===== src/rtl/cpu_phase_gen_if.sv =====
// rtl/cpu_phase_gen_if.sv - control/strobe bundle for cpu_phase_gen (step signal present with PHASE_GEN_STEP_EN)
interface cpu_phase_gen_if #(
    parameter int CNT_W  = 4,
    parameter int ICNT_W = 16
);
    logic              run;
    logic              halt;
`ifdef PHASE_GEN_STEP_EN
    logic              step;
`endif
    logic [CNT_W-1:0]  count;
    logic              control_clk;
    logic              clk;
    logic              fetch;
    logic              alu_clk;
    logic              running;
    logic [ICNT_W-1:0] icount;

    modport master (
`ifdef PHASE_GEN_STEP_EN
        input  step,
`endif
        input  run, halt,
        output count, control_clk, clk, fetch, alu_clk, running, icount
    );

    modport slave (
`ifdef PHASE_GEN_STEP_EN
        output step,
`endif
        output run, halt,
        input  count, control_clk, clk, fetch, alu_clk, running, icount
    );
endinterface


===== src/rtl/cpu_phase_gen.sv =====
// rtl/cpu_phase_gen.sv - CPU instruction-cycle phase generator; optional single-step via PHASE_GEN_STEP_EN
module cpu_phase_gen #(
    parameter int CNT_W    = 4,
    parameter int ALU_SLOT = 12,
    parameter int ICNT_W   = 16
) (
    input  logic            master_clk,
    input  logic            rst,
    cpu_phase_gen_if.master bus
);

`ifdef PHASE_GEN_STEP_EN
    typedef enum logic [1:0] {IDLE, RUN, STOP, STEP} state_t;
`else
    typedef enum logic [1:0] {IDLE, RUN, STOP} state_t;
`endif

    localparam logic [CNT_W-1:0] ALU_CNT = CNT_W'(ALU_SLOT);

    state_t            state, state_next;
    logic [CNT_W-1:0]  count_q, count_next;
    logic [ICNT_W-1:0] icount_q, icount_next;
    logic              pending, pending_next;
    logic              running_next;
    logic              control_clk_q, clk_q, fetch_q, alu_clk_q, running_q;
    logic              stop_req, go_req, at_wrap;
`ifdef PHASE_GEN_STEP_EN
    logic              step_req;
    assign step_req = bus.step & ~bus.halt;
`endif

    assign stop_req = bus.halt | ~bus.run;
    assign go_req   = bus.run & ~bus.halt;
    assign at_wrap  = (count_q == '1);

    // Next state, next count and stop bookkeeping; a started cycle always runs to its wrap
    always_comb begin
        state_next   = state;
        count_next   = count_q;
        icount_next  = icount_q;
        pending_next = pending;
        case (state)
            IDLE, STOP: begin
                count_next = '0;
                if (go_req) begin
                    state_next = RUN;
`ifdef PHASE_GEN_STEP_EN
                end else if (step_req) begin
                    state_next = STEP;
`endif
                end
            end
            RUN: begin
                count_next = count_q + CNT_W'(1);
                if (at_wrap) begin
                    icount_next = icount_q + ICNT_W'(1);
                    if (pending || stop_req) begin
                        state_next   = STOP;
                        pending_next = 1'b0;
                    end
                end else begin
                    pending_next = pending | stop_req;
                end
            end
`ifdef PHASE_GEN_STEP_EN
            STEP: begin
                count_next = count_q + CNT_W'(1);
                if (at_wrap) begin
                    icount_next  = icount_q + ICNT_W'(1);
                    state_next   = STOP;
                    pending_next = 1'b0;
                end
            end
`endif
            default: begin
                state_next   = IDLE;
                count_next   = '0;
                pending_next = 1'b0;
            end
        endcase
`ifdef PHASE_GEN_STEP_EN
        running_next = (state_next == RUN) || (state_next == STEP);
`else
        running_next = (state_next == RUN);
`endif
    end

    // State, counters and strobes registered together so strobes always match count
    always_ff @(posedge master_clk or negedge rst) begin
        if (!rst) begin
            state         <= IDLE;
            count_q       <= '0;
            icount_q      <= '0;
            pending       <= 1'b0;
            running_q     <= 1'b0;
            control_clk_q <= 1'b1;
            clk_q         <= 1'b0;
            fetch_q       <= 1'b1;
            alu_clk_q     <= (ALU_SLOT != 0);
        end else begin
            state         <= state_next;
            count_q       <= count_next;
            icount_q      <= icount_next;
            pending       <= pending_next;
            running_q     <= running_next;
            control_clk_q <= ~count_next[0];
            clk_q         <= count_next[1];
            fetch_q       <= ~count_next[CNT_W-1];
            alu_clk_q     <= (count_next != ALU_CNT);
        end
    end

    assign bus.count       = count_q;
    assign bus.icount      = icount_q;
    assign bus.running     = running_q;
    assign bus.control_clk = control_clk_q;
    assign bus.clk         = clk_q;
    assign bus.fetch       = fetch_q;
    assign bus.alu_clk     = alu_clk_q;

endmodule


===== src/flat_wrapper.sv =====
// flat-port wrapper written by rule: the top's interface ports become plain ports
module cpu_phase_gen_flat 
#(
    parameter int CNT_W    = 4,
    parameter int ALU_SLOT = 12,
    parameter int ICNT_W   = 16
)
  (master_clk, rst, bus_run, bus_halt, bus_count, bus_control_clk, bus_clk, bus_fetch, bus_alu_clk, bus_running, bus_icount);
  cpu_phase_gen_if #(.CNT_W(CNT_W), .ICNT_W(ICNT_W)) bus_i ();
  input  logic master_clk;
  input  logic rst;
  input wire logic [$bits(bus_i.run)-1:0] bus_run;
  input wire logic [$bits(bus_i.halt)-1:0] bus_halt;
  output wire logic [$bits(bus_i.count)-1:0] bus_count;
  output wire logic [$bits(bus_i.control_clk)-1:0] bus_control_clk;
  output wire logic [$bits(bus_i.clk)-1:0] bus_clk;
  output wire logic [$bits(bus_i.fetch)-1:0] bus_fetch;
  output wire logic [$bits(bus_i.alu_clk)-1:0] bus_alu_clk;
  output wire logic [$bits(bus_i.running)-1:0] bus_running;
  output wire logic [$bits(bus_i.icount)-1:0] bus_icount;
  assign bus_i.run = bus_run;
  assign bus_i.halt = bus_halt;
  assign bus_count = bus_i.count;
  assign bus_control_clk = bus_i.control_clk;
  assign bus_clk = bus_i.clk;
  assign bus_fetch = bus_i.fetch;
  assign bus_alu_clk = bus_i.alu_clk;
  assign bus_running = bus_i.running;
  assign bus_icount = bus_i.icount;
  cpu_phase_gen #(.CNT_W(CNT_W), .ALU_SLOT(ALU_SLOT), .ICNT_W(ICNT_W)) u_core (.master_clk(master_clk), .rst(rst), .bus(bus_i));
endmodule

===== config.mk =====
export PLATFORM = asap7
export DESIGN_NAME = cpu_phase_gen_flat
export DESIGN_NICKNAME = d
export VERILOG_FILES = /design/src/rtl/cpu_phase_gen_if.sv /design/src/rtl/cpu_phase_gen.sv /design/src/flat_wrapper.sv
export SDC_FILE = /design/constraint.sdc
export NUM_CORES = 1
export LEC_CHECK = 0
export ABC_AREA = 1
export BUFFER_PORTS_ARGS = -buffer_cell BUFx2_ASAP7_75t_R
export CORE_ASPECT_RATIO = 0.8
export CORE_MARGIN = 0.75
export CORE_UTILIZATION = 56
export CORNER = WC
export DETAILED_ROUTE_END_ITERATION = 7
export PLACE_DENSITY = 0.8
export SLEW_MARGIN = 25
export SYNTH_ARGS = -nofsm -noshare
export SYNTH_HDL_FRONTEND = slang
export SYNTH_SLANG_ARGS = --single-unit

===== constraint.sdc =====
# times in ps, capacitances in fF
create_clock -name master_clk -period 470 [get_ports master_clk]
set_input_delay 0 -clock master_clk [delete_from_list [all_inputs] [get_ports master_clk]]
set_output_delay 0 -clock master_clk [all_outputs]
set_load 1 [all_outputs]

Word-level counts from Yosys, hierarchy flattened
Index checks and enable logic that the tools add are counted.

word-level totals
  output and inout port bits = 25
  bits of input ports = 4
  bits in registers = 28

operators by class
  eq/ne operators = 6
  bitwise operators = 8
  reduce and logical (&&, ||, !) cells = 5
  add/sub/neg operators = 2
  multiplexer cells = 8

operators with widths
  cell                                            count
  adder 16 x 1 -> 16 bit (second input constant)  1
  2-to-1 mux 2 bit                                3
  NOT 1 bit                                       5
  adder 4 x 1 -> 4 bit (second input constant)    1
  == test 2 x 1 -> 1 bit (second input constant)  2
  == test 4 bit (second input constant)           1
  2-to-1 mux 4 bit                                1
  inequality test 4 bit (second input constant)   1
  one-hot mux 2 bit (2 select lines)              1
  AND reduction 2 bit                             2
  inequality test 3 bit (second input constant)   1
  == test 2 bit (second input constant)           1
  zero test 2 bit                                 1
  2-to-1 mux 1 bit                                2
  OR 1 bit                                        2
  one-hot mux 1 bit (2 select lines)              1
  OR reduction 2 bit                              1
  AND 1 bit                                       1
  logical OR 1 bit                                1

Longest topological paths before layout
Gate-level depths: netlist of the first run.

  word-level depth = 7
  depth in mapped cells = 8

Least setup slack after synthesis of the first run
OpenSTA, ideal clock, no wires.

  kind = register -> register
  start = register u_core.icount_q[1] (netlist: u_core.bus.icount[1])
  end = register u_core.icount_q[12] (netlist: u_core.bus.icount[12])
  arrival time = 314.3 ps
  path buffers = 0
  path slack = 121.3 ps
  setup time = 34.4 ps
  cell stages (with the launch flop) = 7
  data required time = 435.6 ps
  path through = DFFASRHQNx1 NOR2x2 NAND2x1 NOR2x1 NAND2x1 NOR2x1 XOR2x2

on the way
  cells in the longest elaborated chain, start to end = 1

ends and longest elaborated chain
  what                    line                  text
  start, declared         cpu_phase_gen.sv:22   logic [ICNT_W-1:0] icount_q, icount_next;
  start signal, assigned  cpu_phase_gen.sv:103  icount_q <= icount_next;
  adder 16 x 1 -> 16 bit  cpu_phase_gen.sv:56   icount_next = icount_q + ICNT_W'(1);

No other way between the ends.
A chain may end at the register's enable or synchronous reset.

Final worst setup path of the first run
  start = register u_core.count_q[0] (netlist: u_core.bus.count[0])
  end = register u_core.icount_q[12] (netlist: u_core.bus.icount[12])

on the way
  cells in the longest elaborated chain, start to end = 2

ends and longest elaborated chain
  what                                  line                  text
  start, declared                       cpu_phase_gen.sv:21   logic [CNT_W-1:0] count_q, count_next;
  start signal, assigned                cpu_phase_gen.sv:102  count_q <= count_next;
  == test 4 bit                         cpu_phase_gen.sv:34   assign at_wrap = (count_q == '1);
  AND reduction 2 bit (no source line)  n/a

No other way between the ends.

==> results of run 1 <==
## cells in the final DEF (no fill, tap or decap), drive strengths merged, types with 2 or more instances in the layout
master,n
NOR2,27
AOI21,3
DFFASRHQN,26
INV,36
AND3,5
NAND2,16
NAND3,3
OAI21,2
TIEHI,26
XOR2,11
BUF,40
AND2,4
OA21,3
AO21,4
## cells by family after synthesis
kind of cell / synth area share, %
AND/OR/NAND/NOR: 27.6
other: 0.210
XOR/XNOR: 8.60
AO/OA/AOI/OAI: 6.50
flip-flops: 47.3
buffers and inverters: 9.86
## sequential cells by signal, indices dropped and copies added (netlist names)
name and count:
u_core.bus.icount 16, u_core.bus.count 4, u_core.bus.alu_clk 1, u_core.bus.control_clk 1, u_core.bus.fetch 1, u_core.bus.running 1, u_core.pending 1, u_core.state 1
## critical path, cell delays in order (launching register included)
cell and delay [ps]:
DFFASRHQNx1 122, NOR2x2 42, NAND2x2 33, NOR2x2 47
NAND2x1 56, NOR2x1 28, XOR2x2 51
## worst max path at each step
stage,start,endpoint,slack [ps]
final,u_core.bus.count[0]$_DFF_PN0_,u_core.bus.icount[12]$_DFFE_PN0P_,69
after global routing,u_core.state[1]$_DFF_PN0_,u_core.bus.icount[12]$_DFFE_PN0P_,50
after CTS,u_core.bus.count[0]$_DFF_PN0_,u_core.bus.icount[12]$_DFFE_PN0P_,72
after detailed placement,u_core.bus.count[0]$_DFF_PN0_,u_core.bus.icount[12]$_DFFE_PN0P_,77
after global placement,u_core.state[1]$_DFF_PN0_,u_core.bus.icount[12]$_DFFE_PN0P_,87
after floorplan,u_core.bus.icount[1]$_DFFE_PN0P_,u_core.bus.icount[12]$_DFFE_PN0P_,121
## stage by stage
step | area (um^2) | util, % | std cells | hold slack (ps) | setup WS [ps]
2_1_floorplan | 21.9 | - | 172 | -42.8 | 121
3_3_place_gp | 24.7 | 70.7 | 235 | 39.5 | 87.4
3_5_place_dp | 24.7 | 70.7 | 235 | 41.2 | 76.8
4_1_cts | 25.7 | 73.5 | 247 | 12.7 | 72.3
5_1_grt | 25.7 | 73.5 | 247 | 16.6 | 50.3
6_report | 25.7 | 73.5 | 247 | 11.5 | 68.8
## power by group
part	internal (mW)	switching (mW)
Sequential	0.0521	0.0107
Combinational	0.0251	0.0277
Clock	0.0108	0.0142
## area by class of cell
cell class                 count  share of cell area [%]
inverter                      36                    6.42
tie                           26                    4.43
clock buffer                   4                    1.53
timing repair buffer          36                    10.2
tap                           38                    4.32
multi-input combinational     81                    34.7
sequential                    26                    38.4
## metal layers
metal,global-route usage (%),share of wire [%]
M3,15.3,49
M6,0,0
M2,15.7,37
M7,0,0
M5,1.59,2.9
M4,3.57,10
==> metrics.cfg, run 1 <==
[outcome]
status=complete, no violations

[layout]
drive_above_1_share_pct=33.5
multi_input_area_um2=8.89
fillers=193
area_growth_pct=23.1
nNetsFinal=214
register_area_um2=9.86
antenna_cells=0

[routing]
viasPerCell=5.22
wl_m4_um=32
m2Wirelength_um=118
ant_nets=0
vias=1290
route.m3.wl_um=155
drt_wl_total_um=315
drc=0
first_pass_iters=2
first_iter_violations=18
route.detailed.wl_per_inst_um=1.28

[cts]
post-cts-setup-buffers=0
cts_resized=0
clock_sinks=26
insertion_delay_ps=73
cts_tree=built
h-tree-depth=1
clk_pin_slew_worst_paths_ps=63
clockBufferDepth=2
root_buffer=BUFx2
ctsHoldBuffers=8
cts-buffers-inserted=3

[setup_path]
reg2reg_depth=6
crit_fanout=12
crit_arrival_ps=456
start_kind=flop
rr_endpoint=u_core.bus.icount[12]$_DFFE_PN0P_
worstSetupPathType=reg -> reg
r2r_setup_slack_ps=69
critPathRequiredTime_ps=525
r2r-start=u_core.bus.count[0]$_DFF_PN0_
crit_path_end_kind=flop

[floorplan]
io_pins=29
die_x_um=8.32
dieArea_um2=57.9
initial_core_util_pct=59.7
fp.coreArea_um2=34.9
rows=19
die_h_um=6.96

[sta]
worst_slew_margin_rel_pct=44.4
skew_ps=7.72
fin_crit_ps=401
setup_tns_ps=0
fmax_mhz=2490
rsz0062_at_grt=false
setup_viol=0
post-route-period-util_pct=85.4
slew_viol_final=0
hold_viol=0
worst_slew_pin_slew_ps=178

[synthesis]
synth_sequential_area_ratio_pct=47.3
synth_top_area_share_pct=47.3
yosysMostFrequentCell=INVx1
yosys-top-cells-area=DFFASRHQNx1, NOR2x1, XOR2x2
ys_types=23
ys_seq_elements=26
synth_common_cells=INVx1, DFFASRHQNx1, NOR2x1
synthFlopType=DFFASRHQNx1
synth_area_um2=20.8
synth_cells=147
syn_avg_cell_area_um2=0.142
synth_largest_area_cell=DFFASRHQNx1
async_flop_share_pct=100
synth_warnings=1

[place]
place.gp.congestion=0.508
dp_hpwl_um=260
io_buffers=28

[global_route]
overflow=0
grtUsageTotal_pct=7.39
grt_pass1_vias=1309
grt_start_max_net_pins=27
grt_pass1_wl_um=543

[pwr]
p_leak_nw=258
finalPower_mw=0.141
max-vdd-ir-drop_v=0.00259
powerDensity_nw_per_um2=5490

[worst_hold_path]
hold_path.class=in -> async

[job]
maxCapViolCount=0

(Power assumes the default switching activity.)
==> inputs of run 2 (changes only) <==
--- a/config.mk
+++ b/config.mk
@@ -5,14 +5,13 @@
 export SDC_FILE = /design/constraint.sdc
 export NUM_CORES = 1
 export LEC_CHECK = 0
-export ABC_AREA = 1
 export BUFFER_PORTS_ARGS = -buffer_cell BUFx2_ASAP7_75t_R
 export CORE_ASPECT_RATIO = 0.8
 export CORE_MARGIN = 0.75
-export CORE_UTILIZATION = 56
+export CORE_UTILIZATION = 54
 export CORNER = WC
 export DETAILED_ROUTE_END_ITERATION = 7
-export PLACE_DENSITY = 0.8
+export PLACE_DENSITY = 0.79
 export SLEW_MARGIN = 25
 export SYNTH_ARGS = -nofsm -noshare
 export SYNTH_HDL_FRONTEND = slang
==> metrics.cfg, run 2 <==
[floorplan]
initial_core_util_pct=54.7  ; was 59.7%
rows=19  ; unchanged
io_pins=29  ; unchanged
dieArea_um2=53.5  ; was 57.9 um^2
die_h_um=6.69  ; was 6.96 um
die_x_um=7.99  ; was 8.32 um
fp.coreArea_um2=33.2  ; was 34.9 um^2

[synthesis]
synth_sequential_area_ratio_pct=54.2  ; was 47.3%
synth_area_um2=18.2  ; was 20.8 um^2
synth_cells=120  ; was 147
synth_top_area_share_pct=54.2  ; was 47.3%
ys_types=22  ; was 23
syn_avg_cell_area_um2=0.152  ; was 0.142 um^2
async_flop_share_pct=100  ; unchanged
synthFlopType=DFFASRHQNx1  ; unchanged
yosysMostFrequentCell=INVx1  ; unchanged
ys_seq_elements=26  ; unchanged
yosys-top-cells-area=DFFASRHQNx1, XNOR2x2, INVx1  ; was DFFASRHQNx1, NOR2x1, XOR2x2
synth_common_cells=INVx1, DFFASRHQNx1, XNOR2x2  ; was INVx1, DFFASRHQNx1, NOR2x1
synth_largest_area_cell=DFFASRHQNx1  ; unchanged
synth_warnings=1  ; unchanged

[setup_path]
cp.buffers_inverters=0  ; unchanged
crit_fanout=10  ; was 12
start_kind=flop  ; unchanged
rr_endpoint=u_core.bus.icount[13]$_DFFE_PN0P_  ; was u_core.bus.icount[12]$_DFFE_PN0P_
cp-startpoint=u_core.bus.count[2]$_DFF_PN0_  ; was u_core.bus.count[0]$_DFF_PN0_
reg2reg_depth=4  ; was 6
critPathRequiredTime_ps=525  ; about the same
crit_chain=OR4x2 > OR5x1 > OR5x1 > XNOR2x1  ; was NOR2x2 > NAND2x2 > NOR2x2 > NAND2x1 > NOR2x1 > XOR2x2
r2r-start=u_core.bus.count[2]$_DFF_PN0_  ; was u_core.bus.count[0]$_DFF_PN0_
r2r_setup_slack_ps=30  ; was 69 ps
worstSetupPathType=reg -> reg  ; unchanged
critical-path-top-delay-family=simple AND/OR/NAND/NOR gates  ; unchanged
crit_arrival_ps=496  ; was 456 ps
max_stage_delay_ps=117  ; was 122 ps
crit_path_end_kind=flop  ; unchanged
crit_slowest_cell=OR5x1  ; was DFFASRHQNx1
crit_path_end=u_core.bus.icount[13]$_DFFE_PN0P_  ; was u_core.bus.icount[12]$_DFFE_PN0P_
cpMostUsedCell=OR5x1  ; was NOR2x2
cp.depth=4  ; was 6

[global_route]
grt_pass1_vias=1209  ; was 1309
grt_pass1_wl_um=498  ; was 543 um
grtUsageTotal_pct=7.31  ; was 7.39%
grt_start_max_net_pins=27  ; unchanged
overflow=0  ; unchanged

[sta]
slew_viol_final=0  ; unchanged
skew_ps=7.65  ; was 7.72 ps
fmax_mhz=2270  ; was 2490 MHz
setup_tns_ps=0  ; unchanged
post-route-period-util_pct=93.7  ; was 85.4%
hold_viol=0  ; unchanged
rsz0062_at_grt=false  ; unchanged
setup_viol=0  ; unchanged
worst_slew_pin_slew_ps=181  ; was 178 ps
fin_crit_ps=440  ; was 401 ps
holdWs_ps=4.49  ; was 11.5 ps
worst_slew_margin_rel_pct=43.3  ; was 44.4%

[routing]
first_pass_iters=2  ; unchanged
ant_nets=0  ; unchanged
wl_m4_um=31  ; was 32 um
route.detailed.wl_per_inst_um=1.32  ; was 1.28 um
route.m3.wl_um=147  ; was 155 um
vias=1279  ; was 1290
drt_wl_total_um=300  ; was 315 um
drc=0  ; unchanged
viasPerCell=5.61  ; was 5.22
m2Wirelength_um=106  ; was 118 um
first_iter_violations=49  ; was 18

[cts]
clockBufferDepth=2  ; unchanged
root_buffer=BUFx2  ; unchanged
clk_pin_slew_worst_paths_ps=65  ; was 63 ps
cts_resized=0  ; unchanged
insertion_delay_ps=75  ; was 73 ps
cts-buffers-inserted=3  ; unchanged
cts_tree=built  ; unchanged
h-tree-depth=1  ; unchanged
clock_sinks=26  ; unchanged

[layout]
layout_common_cells=BUFx2, INVx1, DFFASRHQNx1, TIEHIx1, XNOR2x2  ; was BUFx2, INVx1, DFFASRHQNx1, TIEHIx1, NOR2x1
antenna_cells=0  ; unchanged
final_common_cell=BUFx2  ; unchanged
stdcell_area_um2=23.7  ; was 25.7 um^2
nNetsFinal=195  ; was 214
stdcell_count=228  ; was 247
area_growth_pct=30.3  ; was 23.1%
drive_above_1_share_pct=36.8  ; was 33.5%
largest_reg_flops=16  ; unchanged

[place]
place.gp.congestion=0.487  ; was 0.508
io_buffers=28  ; unchanged
dp_cells=215  ; was 235
dpl-instance-area_um2=22.7  ; was 24.7 um^2
dp_hpwl_um=229  ; was 260 um

[job]
maxCapViolCount=0  ; unchanged

[worst_hold_path]
hold_path.class=in -> reg  ; was in -> async

[outcome]
status=complete, no violations  ; unchanged

[pwr]
p_leak_nw=256  ; was 258 nW
max-vdd-ir-drop_v=0.00213  ; was 0.00259 V
powerDensity_nw_per_um2=5370  ; was 5490 nW/um^2

run 2: changes by cell type after synthesis, sizes merged, moves of 6 or more:
cell   change
NOR2      -23
NAND2     -14
INV        -6
OR3        +7
OR4        +9
XNOR2     +12
XOR2      -10
run 2: final cells by class:
cell class / count / area (um^2)
clock buffers: 4 / 0.394
fillers: 174 / 9.54
inverters: 30 / 1.31
multi-input cells: 58 / 6.55
flip-flops and latches: 26 / 9.86
well taps: 38 / 1.11
tie cells: 26 / 1.14
repair buffers: 46 / 3.35
run 2: logic make-up (layout without fill, tap and decap cells):
group	after synthesis	count (layout)	share of synthesized area, %
flops	26	26	54.2
buf+inv	35	80	9.62
simple gates	33	33	17.4
xor+xnor	13	13	11.7
compound gates	12	12	6.89
other cells	1	26	0.240
run 2: through the flow:
step	setup WS, ps	power [mW]	utilization (%)
5_1_grt	19.7	0.133	71.3
4_1_cts	29.5	0.128	71.3
2_1_floorplan	25.3	0.0860	-
6_report	29.6	0.127	71.3
3_5_place_dp	31.4	0.101	68.2
3_3_place_gp	39.5	0.100	68.2
run 2: worst reg2reg max path: stages (launching register included):
cell         delay [ps]
DFFASRHQNx1         114
OR4x2                78
OR5x1               118
OR5x1                91
XNOR2x1              21
run 2: worst min-delay path by stage:
stage / end / slack, ps / depth (start not counted) / from
6_report: u_core.pending$_DFFE_PN0P_ / 4 / 5 / bus_run
5_1_grt: u_core.pending$_DFFE_PN0P_ / 1 / 5 / bus_run
4_1_cts: u_core.pending$_DFFE_PN0P_ / 2 / 5 / bus_run
3_5_place_dp: u_core.bus.count[1]$_DFF_PN0_ / 42 / 1 / rst
3_3_place_gp: u_core.bus.count[3]$_DFF_PN0_ / 40 / 1 / rst
2_1_floorplan: u_core.bus.alu_clk$_DFF_PN1_ / -43 / 0 / rst
run 2: power by group:
group | switching [mW] | leakage [nW] | internal (mW) | total, mW
logic | 0.0227 | 195 | 0.0252 | 0.0481
clock network | 0.0148 | 6.13 | 0.0108 | 0.0256
registers | 0.00530 | 54.2 | 0.0482 | 0.0536
run 2: timing repair:
action                     CTS  global route
hold buffers                 9             0
setup buffers                0             0
setup endpoints to repair    0             0
hold endpoints to repair    29             0
run 2: metal layers:
layer,track usage [%],part of all wire [%],vias to the layer above
M3,14.9,49,89
M2,15.3,35,680
M7,0,0,-
M4,3.18,10,24
M6,0,0,0
M5,2.70,4.7,0
M1,-,-,486
